<file path="src/rtl/trap_dispatcher_if.sv">
// Trap dispatcher bus: retire-stage trap requests and PC in, fetch redirect and trap CSRs out.
interface trap_dispatcher_if;
    logic        ecall;
    logic        ebreak;
    logic        timer;
    logic        mret;
    logic [31:0] pc;
    logic        redirect_valid;
    logic [31:0] redirect_pc;
    logic [31:0] mepc;
    logic [31:0] mcause;
    logic        in_trap;

    modport master (
        output ecall, ebreak, timer, mret, pc,
        input  redirect_valid, redirect_pc, mepc, mcause, in_trap
    );

    modport slave (
        input  ecall, ebreak, timer, mret, pc,
        output redirect_valid, redirect_pc, mepc, mcause, in_trap
    );
endinterface

</file>
<file path="src/rtl/trap_dispatcher.sv">
// Trap entry/return controller: arbitrates ebreak > ecall > timer, captures mepc/mcause, redirects fetch.
// Optional macro TRAP_TIMER_PENDING_EN latches timer requests seen outside IDLE.
module trap_dispatcher #(
    parameter logic [31:0] ECALL_VEC  = 32'h20,
    parameter logic [31:0] EBREAK_VEC = 32'h30,
    parameter logic [31:0] TIMER_VEC  = 32'h40
) (
    input  logic               clk,
    input  logic               rst,
    trap_dispatcher_if.slave   bus
);

    typedef enum logic [1:0] {IDLE, ENTER, HANDLER, RETURN} state_e;

    state_e      state_q, state_d;
    logic [31:0] redirect_pc_q, redirect_pc_d;
    logic [31:0] mepc_q, mepc_d;
    logic [31:0] mcause_q, mcause_d;
    logic        timer_req;

`ifdef TRAP_TIMER_PENDING_EN
    logic pending_q, pending_d;

    // Remember timer requests that arrive while busy; drop the flag once a timer trap is taken.
    always_comb begin
        pending_d = pending_q;
        if (state_q != IDLE) begin
            if (bus.timer) pending_d = 1'b1;
        end else if (!bus.ebreak && !bus.ecall && timer_req) begin
            pending_d = 1'b0;
        end
    end

    always_ff @(posedge clk or negedge rst) begin
        if (!rst) pending_q <= 1'b0;
        else      pending_q <= pending_d;
    end

    assign timer_req = bus.timer | pending_q;
`else
    assign timer_req = bus.timer;
`endif

    always_comb begin
        state_d       = state_q;
        redirect_pc_d = redirect_pc_q;
        mepc_d        = mepc_q;
        mcause_d      = mcause_q;
        case (state_q)
            IDLE: begin
                if (bus.ebreak) begin
                    state_d       = ENTER;
                    mepc_d        = bus.pc + 32'd4;
                    mcause_d      = 32'd3;
                    redirect_pc_d = EBREAK_VEC;
                end else if (bus.ecall) begin
                    state_d       = ENTER;
                    mepc_d        = bus.pc + 32'd4;
                    mcause_d      = 32'd11;
                    redirect_pc_d = ECALL_VEC;
                end else if (timer_req) begin
                    // Interrupts resume at the interrupted instruction itself.
                    state_d       = ENTER;
                    mepc_d        = bus.pc;
                    mcause_d      = 32'h8000_0007;
                    redirect_pc_d = TIMER_VEC;
                end
            end
            ENTER: state_d = HANDLER;
            HANDLER: begin
                if (bus.mret) begin
                    state_d       = RETURN;
                    redirect_pc_d = mepc_q;
                end
            end
            RETURN:  state_d = IDLE;
            default: state_d = IDLE;
        endcase
    end

    always_ff @(posedge clk or negedge rst) begin
        if (!rst) begin
            state_q       <= IDLE;
            redirect_pc_q <= 32'd0;
            mepc_q        <= 32'd0;
            mcause_q      <= 32'd0;
        end else begin
            state_q       <= state_d;
            redirect_pc_q <= redirect_pc_d;
            mepc_q        <= mepc_d;
            mcause_q      <= mcause_d;
        end
    end

    // Outputs decode straight from the state flops, so they carry no input-to-output path.
    assign bus.redirect_valid = (state_q == ENTER) || (state_q == RETURN);
    assign bus.in_trap        = (state_q == ENTER) || (state_q == HANDLER);
    assign bus.redirect_pc    = redirect_pc_q;
    assign bus.mepc           = mepc_q;
    assign bus.mcause         = mcause_q;

endmodule

</file>
<file path="src/flat_wrapper.sv">
// flat-port wrapper written by rule: the top's interface ports become plain ports
module trap_dispatcher_flat 
#(
    parameter logic [31:0] ECALL_VEC  = 32'h20,
    parameter logic [31:0] EBREAK_VEC = 32'h30,
    parameter logic [31:0] TIMER_VEC  = 32'h40
)
  (clk, rst, bus_ecall, bus_ebreak, bus_timer, bus_mret, bus_pc, bus_redirect_valid, bus_redirect_pc, bus_mepc, bus_mcause, bus_in_trap);
  trap_dispatcher_if bus_i ();
  input  logic clk;
  input  logic rst;
  input wire logic [$bits(bus_i.ecall)-1:0] bus_ecall;
  input wire logic [$bits(bus_i.ebreak)-1:0] bus_ebreak;
  input wire logic [$bits(bus_i.timer)-1:0] bus_timer;
  input wire logic [$bits(bus_i.mret)-1:0] bus_mret;
  input wire logic [$bits(bus_i.pc)-1:0] bus_pc;
  output wire logic [$bits(bus_i.redirect_valid)-1:0] bus_redirect_valid;
  output wire logic [$bits(bus_i.redirect_pc)-1:0] bus_redirect_pc;
  output wire logic [$bits(bus_i.mepc)-1:0] bus_mepc;
  output wire logic [$bits(bus_i.mcause)-1:0] bus_mcause;
  output wire logic [$bits(bus_i.in_trap)-1:0] bus_in_trap;
  assign bus_i.ecall = bus_ecall;
  assign bus_i.ebreak = bus_ebreak;
  assign bus_i.timer = bus_timer;
  assign bus_i.mret = bus_mret;
  assign bus_i.pc = bus_pc;
  assign bus_redirect_valid = bus_i.redirect_valid;
  assign bus_redirect_pc = bus_i.redirect_pc;
  assign bus_mepc = bus_i.mepc;
  assign bus_mcause = bus_i.mcause;
  assign bus_in_trap = bus_i.in_trap;
  trap_dispatcher #(.ECALL_VEC(ECALL_VEC), .EBREAK_VEC(EBREAK_VEC), .TIMER_VEC(TIMER_VEC)) u_core (.clk(clk), .rst(rst), .bus(bus_i));
endmodule
</file>
<file path="config.mk">
export PLATFORM = asap7
export DESIGN_NAME = trap_dispatcher_flat
export DESIGN_NICKNAME = d
export VERILOG_FILES = /design/src/rtl/trap_dispatcher_if.sv /design/src/rtl/trap_dispatcher.sv /design/src/flat_wrapper.sv
export SDC_FILE = /design/constraint.sdc
export NUM_CORES = 1
export LEC_CHECK = 0
export BUFFER_PORTS_ARGS = -buffer_cell BUFx4_ASAP7_75t_R
export CORE_UTILIZATION = 39
export CORNER = TC
export DETAILED_ROUTE_END_ITERATION = 8
export PLACE_DENSITY = 0.6
export SYNTH_ARGS = -nofsm -noshare
export SYNTH_HDL_FRONTEND = slang
export SYNTH_SLANG_ARGS = --single-unit
export TNS_END_PERCENT = 1
</file>
<file path="constraint.sdc">
# times in ps, capacitances in fF
create_clock -name clk -period 260 [get_ports clk]
set_input_delay 39 -clock clk [delete_from_list [all_inputs] [get_ports clk]]
set_output_delay 39 -clock clk [all_outputs]
set_load 3 [all_outputs]
</file>
==> impl_metrics.csv, run 1 <==
group,metric,value,unit
worst_setup_path,crit_type,"reg2out",
worst_setup_path,critical_path_arrival,212,ps
sta,fin_ws,9.27,ps
synthesis,yosysTopAreaCell,"DFFASRHQNx1",
placement,hpwl,1.14,mm
power_and_ir_drop,clockPowerShare,10.3,%
clock_network,clock_sinks,69,
clock_network,ctsLongestPathBuffers,2,
worst_setup_path,worst_setup_path_end_kind,"output port",
synthesis,postSynthAreaPerCell,0.140,um2
job,drv_cap,0,
synthesis,synth-seq-cells,69,
min_path,hold_path_class,"in2async",
worst_setup_path,critPathRequiredTime,221,ps
clock_network,ctsHoldBuffers,0,
synthesis,synth.most_common_cell,"INVx1",
synthesis,yosysSeqAreaShare,42.1,%
synthesis,synth.area.top_cells,"DFFASRHQNx1, OAI21x1, INVx1",
power_and_ir_drop,cellLeakagePower,55.4,nW
die,fp.dieH,14.6,um
final_layout,post_route_cells_drive_above_1_share,30.6,%
clock_network,clkTransAtPathRegs,23,ps
sta,whs,2.45,ps
routing,via_per_inst,6.60,
power_and_ir_drop,p_comb_share,57.4,%
placement,gp_congestion,0.567,
final_layout,fin_area,79.7,um2
clock_network,insertion_delay,63,ps
routing,drtIter0Drc,111,
sta,skew,3.60,ps
synthesis,yosys_warnings,1,
final_layout,nNetsFinal,667,
clock_network,ctsHtreeMaxLevel,3,
final_layout,areaGrowthSynthToFinish,28.4,%
sta,hold_violations,0,
die,io-pin-count,136,
sta,worstMarginPinSlew,174,ps
synthesis,synth_common_cells,"INVx1, DFFASRHQNx1, BUFx2",
worst_setup_path,path_max_fanout,2,
routing,dr.pass1.iters,4,
grt,grt_max_degree,70,
sta,maxSlewViolCount,0,
grt,grt_pass1_wl,2.34,mm
synthesis,synthFlopType,"DFFASRHQNx1",
final_layout,utilization,51.0,%
routing,drc,0,
clock_network,cts_tree,"built",
placement,dp_slack,4.60,ps
final_layout,fillers,857,
final_layout,n_antenna_cell,0,
grt,grt-ovfl-total,0,
grt,track_usage,8.77,%
placement,placed_cells,705,
power_and_ir_drop,power,1.88,mW
die,core,156,um2
final_layout,fin_cells,726,
outcome,status,"completed",
worst_setup_path,r2r-end,"u_core.bus.mepc[17]",
synthesis,yosys.cell_types.count,38,
grt,first_global_vias,4493,
sta,period_share,96.4,%
routing,routed_wl,1.51,mm
sta,slew_headroom,45.5,%
clock_network,cts_root_buf,"BUFx4",
power_and_ir_drop,cellPowerDensity,23600,nW/um2
power_and_ir_drop,p_int,1.09,mW
worst_setup_path,r2r_slack,18,ps
synthesis,async_flop_share,100,%
die,rows,46,
clock_network,numCtsBuffers,9,
die,die_area,214,um2
power_and_ir_drop,seq_power_share,32.3,%
worst_setup_path,crit-reg2reg-launch,"u_core.state_q[0]",
power_and_ir_drop,p_sw_share,41.9,%
routing,antenna_left,0,
routing,via_count,4788,
placement,io_buffers,108,
sta,rsz0062_at_grt,"no",
placement,place_area,77.8,um2
power_and_ir_drop,netSwitchingPower,0.788,mW
routing,wl_per_cell,2.08,um
die,die_w,14.6,um
sta,tns,0,ps
worst_setup_path,r2r_cells,6,
synthesis,yosysTopAreaCellShare,42.1,%
sta,max_freq,3.99,GHz
sta,setup_violations,0,
power_and_ir_drop,ir_worst_vdd,5.77,mV
sta,min_period,251,ps
die,initial_core_util,39.8,%
synthesis,mappedNetlistArea,62.1,um2
synthesis,syn_inst,445,
worst_setup_path,start_kind,"flip-flop",
-- worst max path at each step --
stage | startpoint | slack [ps] | depth (start not counted) | to
finish | u_core.state_q[0] | 9 | 3 | bus_in_trap
global placement | bus_pc[9] | 8 | 5 | u_core.bus.mepc[16]
CTS | u_core.state_q[1] | 3 | 3 | bus_in_trap
detailed placement | bus_pc[9] | 5 | 5 | u_core.bus.mepc[16]
floorplan | u_core.state_q[1] | 14 | 7 | u_core.bus.redirect_pc[17]
global route | u_core.state_q[1] | 1 | 3 | bus_in_trap
-- repair_timing --
| action | in CTS | in global routing |
|---|---|---|
| resized for setup | 0 | 0 |
| cloned | 0 | 0 |
| endpoints found under the hold margin | 0 | 0 |
| setup endpoints to repair | 1 | 1 |
| setup buffers | 3 | 2 |
-- power groups by stage --
stage	clock, mW	sequential, mW	combinational [mW]
6_report	0.194	0.608	1.08
5_1_grt	0.209	0.618	1.13
4_1_cts	0.198	0.608	1.08
3_5_place_dp	0	0.620	1.07
3_3_place_gp	0	0.618	1.06
2_1_floorplan	0	0.598	0.716
-- sequential cells by signal (all words and copies together), names as in the netlist --
register / count
u_core.state_q: 2
u_core.bus.mcause: 3
u_core.bus.redirect_pc: 32
u_core.bus.mepc: 32
-- cell families (layout without fill, tap and decap cells) --
logic type             count (synthesis)  count (layout)  synth area share (%)
buffers and inverters                132             227                  12.6
other                                  2              96                 0.141
flip-flops                            69              69                  42.1
AO/OA/AOI/OAI                        106             106                  21.8
AND/OR/NAND/NOR                      127             127                  21.1
XOR/XNOR                               9               9                  2.37
-- layout make-up --
class                      count  area (um2)  share of cell area [%]
timing repair buffer         135        13.9                    17.4
clock inverter                 6       0.467                   0.585
clock buffer                  10       0.991                    1.24
multi-input combinational    242        28.1                    35.2
inverter                      76        3.32                    4.17
tie                           96        4.20                    5.27
sequential                    69        26.2                    32.8
tap                           92        2.68                    3.36
-- layout by cell type, fill, tap and decap left out, types with 3 or more instances in the layout --
cell type | Yosys | routed
OR3x1 | 33 | 33
AOI221x1 | 4 | 4
NAND2x1 | 4 | 4
XOR2x2 | 6 | 6
TIEHIx1 | 1 | 69
AND2x2 | 10 | 10
INVx1 | 76 | 76
DFFASRHQNx1 | 69 | 69
OR4x1 | 3 | 3
NAND3x1 | 5 | 5
NOR3x1 | 3 | 3
OA31x2 | 4 | 4
BUFx3 | 6 | 19
AND3x1 | 15 | 15
OA21x2 | 9 | 9
INVx3 | 0 | 4
TIELOx1 | 1 | 27
AOI21x1 | 12 | 12
AO21x1 | 17 | 17
AND4x1 | 26 | 26
AND5x1 | 9 | 9
AND2x4 | 3 | 3
BUFx4 | 1 | 117
OAI21x1 | 36 | 36
NOR2x1 | 9 | 9
AOI211x1 | 17 | 17
OA211x2 | 3 | 3
BUFx6f | 4 | 8
-- worst max-delay path, stage by stage (launching register included) --
cell and delay (ps):
DFFASRHQNx1 65, BUFx3 26, XOR2x2 33, BUFx4 26
-- layer usage --
layer / wire, um / global-route usage [%] / vias to the layer above
M7: 0 / 0 / -
M1: - / - / 1769
M6: 0 / 0 / 0
M5: 85 / 3.80 / 0
M3: 721 / 16.9 / 303
M2: 554 / 19.2 / 2624
M4: 149 / 3.20 / 92
No activity file was read; power rests on OpenSTA's default activity.
==> inputs of run 2 (changes only) <==
--- a/config.mk
+++ b/config.mk
@@ -6,10 +6,11 @@
 export NUM_CORES = 1
 export LEC_CHECK = 0
 export BUFFER_PORTS_ARGS = -buffer_cell BUFx4_ASAP7_75t_R
+export CORE_MARGIN = 1.2
 export CORE_UTILIZATION = 39
 export CORNER = TC
 export DETAILED_ROUTE_END_ITERATION = 8
-export PLACE_DENSITY = 0.6
+export PLACE_DENSITY_LB_ADDON = 0.15
 export SYNTH_ARGS = -nofsm -noshare
 export SYNTH_HDL_FRONTEND = slang
 export SYNTH_SLANG_ARGS = --single-unit
==> impl_metrics.csv, run 2 (synthesized netlist as in run 1, its figures left out) <==
group,metric,value,unit
clock_network,cts_root_buf,"BUFx4",
final_layout,areaGrowthSynthToFinish,28.7,%
sta,worstMarginPinSlew,178,ps
sta,min_period,247,ps
final_layout,seq_area,26.2,um2
clock_network,numCtsBuffers,9,
placement,io_buffers,108,
outcome,status,"completed",
worst_setup_path,crit-reg2reg-launch,"u_core.state_q[1]",
final_layout,post_route_cells_drive_above_1_share,30.5,%
clock_network,cts_tree,"built",
die,rows,46,
final_layout,nNetsFinal,666,
die,io-pin-count,136,
routing,drc,0,
final_layout,fin_area,79.9,um2
sta,slew_headroom,44.2,%
worst_setup_path,r2r_slack,24,ps
clock_network,clock_sinks,69,
sta,max_freq,4.05,GHz
min_path,hold_path_class,"in2async",
worst_setup_path,path_max_fanout,4,
routing,drtIter0Drc,92,
job,drv_cap,0,
sta,rsz0062_at_grt,"no",
sta,setup_violations,0,
placement,place_area,77.8,um2
power_and_ir_drop,cellPowerDensity,23900,nW/um2
placement,hpwl,1.16,mm
die,die_area,226,um2
sta,period_share,95.0,%
clock_network,ctsLongestPathBuffers,2,
grt,first_global_vias,4457,
die,initial_core_util,39.9,%
routing,routed_wl,1.54,mm
grt,grt_max_degree,70,
final_layout,n_antenna_cell,0,
worst_setup_path,worst_setup_path_end_kind,"output port",
grt,track_usage,8.32,%
routing,wl_per_cell,2.13,um
clock_network,ctsHoldBuffers,0,
routing,route.m3.wl,708,um
sta,skew,3.30,ps
worst_setup_path,r2r-end,"u_core.bus.mepc[26]",
grt,grt-ovfl-total,0,
final_layout,multi_input_area,28.1,um2
worst_setup_path,crit_type,"reg2out",
routing,m2_length,596,um
grt,grt_pass1_wl,2.38,mm
worst_setup_path,cp-startpoint,"u_core.state_q[1]",
final_layout,fillers,889,
routing,dr.pass1.iters,4,
power_and_ir_drop,cellLeakagePower,55.8,nW
placement,gp_congestion,0.604,
clock_network,clkTransAtPathRegs,23,ps
worst_setup_path,critical_path_arrival,208,ps
worst_setup_path,r2r_cells,6,
sta,maxSlewViolCount,0,
die,fp.dieH,15.0,um
sta,tns,0,ps
worst_setup_path,start_kind,"flip-flop",
final_layout,layout_commonest_cell,"BUFx4",
routing,via_count,4841,
power_and_ir_drop,ir_worst_vdd,5.85,mV
final_layout,layout_common_cells,"BUFx4, INVx1, DFFASRHQNx1, TIEHIx1, OAI21x1",
worst_setup_path,critPathRequiredTime,221,ps
die,core,156,um2
clock_network,insertion_delay,63,ps
worst_setup_path,endpoint,"bus_in_trap",
routing,via_per_inst,6.68,
clock_network,ctsHtreeMaxLevel,3,
routing,route.m4.wl,134,um
routing,antenna_left,0,
die,die_w,15.0,um
sta,hold_violations,0,
run 2: cell count changes in the layout (fill, tap and decap cells not counted), sizes merged:
cell | previous run | this run
BUF | 145 | 147
INV | 82 | 79
run 2: layout make-up:
class	instances	share of cell area, %
Multi-Input combinational cell	242	35.1
Timing Repair Buffer	134	17.3
Clock buffer	13	1.81
Tap cell	92	3.36
Tie cell	96	5.25
Clock inverter	3	0.274
Sequential cell	69	32.7
Inverter	76	4.16
run 2: how the worst min path moves through the flow:
stage               depth (start not counted)                         end  slack [ps]
floorplan                                   0        u_core.bus.mcause[1]          18
global placement                            1   u_core.bus.redirect_pc[7]          55
detailed placement                          1  u_core.bus.redirect_pc[12]          56
CTS                                         3         u_core.bus.mepc[11]           5
global route                                3         u_core.bus.mepc[25]           5
finish                                      1   u_core.bus.redirect_pc[0]           4
run 2: where the power goes:
| group | internal (mW) | total [mW] | switching [mW] |
|---|---|---|---|
| clock network | 0.103 | 0.217 | 0.114 |
| registers | 0.502 | 0.607 | 0.106 |
| logic | 0.517 | 1.08 | 0.566 |
run 2: per-layer routing:
metal / track usage [%] / share of wire (%)
M7: 0 / 0
M6: 0 / 0
M5: 4.39 / 6.7
M3: 15.3 / 46
M2: 18.7 / 39
M4: 2.74 / 8.7
run 2: stage by stage:
stage	power [mW]	util, %	setup slack, ps	instances	hold slack, ps
2_1_floorplan	1.31	-	13.9	539	17.8
3_3_place_gp	1.68	50.0	7.79	704	55.1
3_5_place_dp	1.69	50.0	3.94	704	55.9
4_1_cts	1.91	51.2	1.97	723	4.99
5_1_grt	1.99	51.4	3.12	725	5.28
6_report	1.91	51.4	13.0	725	4.48
run 2: critical path: stages (launching register included):
cell and delay [ps]:
DFFASRHQNx1 64, BUFx3 27, XOR2x2 34, BUFx4f 19
run 2: timing repair:
action	in CTS	in global routing
gates resized for setup	0	1
setup buffers	3	2
pin swaps	0	0
setup endpoints to repair	1	1
hold endpoints to repair	0	0
==> inputs of run 3 (changes only) <==
==> constraint.sdc (replaced) <==
# times in ps, capacitances in fF
create_clock -name clk -period 200 [get_ports clk]
set_input_delay 30 -clock clk [delete_from_list [all_inputs] [get_ports clk]]
set_output_delay 30 -clock clk [all_outputs]
set_load 3 [all_outputs]
==> impl_metrics.csv, run 3 (synthesized netlist as in run 1, its figures left out) <==
group,metric,value,unit
outcome,status,"complete, but fails checks",
outcome,violations,"setup timing",
power_and_ir_drop,ir_worst_vdd,7.74,mV
grt,track_usage,8.76,%
clock_network,clkTransAtPathRegs,24,ps
sta,rsz0062_at_grt,"yes",
routing,antenna_left,0,
clock_network,cts_tree,"built",
sta,maxSlewViolCount,0,
placement,placed_cells,757,
sta,hold_violations,0,
worst_setup_path,start_kind,"flip-flop",
routing,routed_wl,1.59,mm
final_layout,utilization,57.0,%
die,core,156,um2
worst_setup_path,r2r_cells,7,
worst_setup_path,r2r_slack,-29,ps
clock_network,ctsHtreeMaxLevel,3,
grt,grt-ovfl-total,0,
sta,min_period,249,ps
sta,whs,4.78,ps
grt,grt_max_degree,30,
sta,period_share,125,%
worst_setup_path,critical_path_arrival,219,ps
placement,gp_congestion,0.565,
worst_setup_path,worst_setup_path_end_kind,"output port",
die,die_area,226,um2
clock_network,clock_sinks,69,
die,die_w,15.0,um
sta,fin_ws,-49.4,ps
min_path,hold_path_class,"in2reg",
sta,worstMarginPinSlew,129,ps
clock_network,ctsLongestPathBuffers,2,
sta,max_freq,4.01,GHz
routing,dr.pass1.iters,3,
routing,drc,0,
final_layout,layout_common_cells,"BUFx6f, DFFASRHQNx1, TIEHIx1",
final_layout,n_antenna_cell,0,
worst_setup_path,crit_type,"reg2out",
routing,drtIter0Drc,76,
routing,via_per_inst,6.40,
final_layout,post_route_cells_drive_above_1_share,39.4,%
final_layout,layout_commonest_cell,"BUFx6f",
final_layout,areaGrowthSynthToFinish,42.8,%
power_and_ir_drop,cellLeakagePower,71.2,nW
worst_setup_path,path_max_fanout,2,
sta,skew,3.56,ps
routing,wl_per_cell,2.03,um
min_path,hold_depth,3,
worst_setup_path,critPathRequiredTime,170,ps
clock_network,cts_root_buf,"BUFx4",
final_layout,nNetsFinal,723,
die,initial_core_util,39.9,%
sta,setup_violations,95,
job,drv_cap,0,
grt,grt_pass1_wl,2.52,mm
clock_network,insertion_delay,63,ps
die,io-pin-count,136,
routing,via_count,5003,
die,fp.dieH,15.0,um
clock_network,numCtsBuffers,9,
grt,first_global_vias,4911,
power_and_ir_drop,cellPowerDensity,31000,nW/um2
placement,io_buffers,108,
die,rows,46,
sta,slew_headroom,59.7,%
final_layout,fin_cells,782,
placement,hpwl,1.27,mm
[run 3: changes by cell type in the layout (fill, tap and decap cells not counted), moves of 4 or more]
| cell | delta |
|---|---|
| BUFx6f | +72 |
| BUFx3 | +43 |
| INVx2 | +20 |
| BUFx4 | -69 |
| BUFx2 | +5 |
| INVx1 | -20 |
| BUFx4f | +4 |
[run 3: metrics by stage]
step | setup TNS, ps | total power, mW | setup WS [ps] | area (um2)
floorplan | -1433 | 1.75 | -27.0 | 66.9
global placement | -1569 | 2.27 | -37.9 | 83.0
detailed placement | -1635 | 2.28 | -41.8 | 83.0
CTS | -1558 | 2.70 | -50.9 | 87.2
global route | -2369 | 2.86 | -58.8 | 88.7
finish | -1531 | 2.75 | -49.4 | 88.7
[run 3: worst paths after layout]
kind / startpoint / end
max in group asynchronous: rst / u_core.bus.mepc[19]
setup / recovery: u_core.state_q[1] / bus_in_trap
hold reg to reg: u_core.bus.mepc[29] / u_core.bus.redirect_pc[29]
setup reg to reg: u_core.state_q[1] / u_core.bus.redirect_pc[5]
hold / removal: bus_pc[26] / u_core.bus.mepc[26]
min in group asynchronous: rst / u_core.bus.mcause[1]
[run 3: final cells by class]
class / instances / area, um2
tie: 96 / 4.20
fill: 863 / 66.9
clock buffer: 12 / 1.40
tap: 92 / 2.68
sequential: 69 / 26.2
multi-input combinational: 242 / 28.1
timing repair buffer: 191 / 22.2
clock inverter: 4 / 0.350
inverter: 76 / 3.62
[run 3: report_power, final]
group          leakage [nW]  internal (mW)  switching (mW)
clock                  2.17          0.137           0.159
combinational          57.1          0.855           0.797
sequential             11.9          0.652           0.149
total                  71.2           1.64            1.10
[run 3: worst max-delay path: stages, from the launching register on]
cell and delay, ps:
DFFASRHQNx1 64, BUFx3 25, BUFx6f 17, XOR2x2 32, BUFx6f 17
[run 3: per-layer routing]
layer	vias up	global-route usage (%)	wire length (um)	share of wire [%]
M1	1882	-	-	-
M5	2	3.69	84	5.3
M6	0	0	0	0
M2	2718	18.9	585	37
M7	-	0	0	0
M4	94	2.62	138	8.7
M3	307	17.7	783	49
[run 3: timing repair]
action,4_1_cts,5_1_grt
hold buffers,5,1
setup endpoints to repair,113,138
gates resized for setup,96,61
hold endpoints to repair,29,1
pin swaps,8,3
setup buffers,3,0
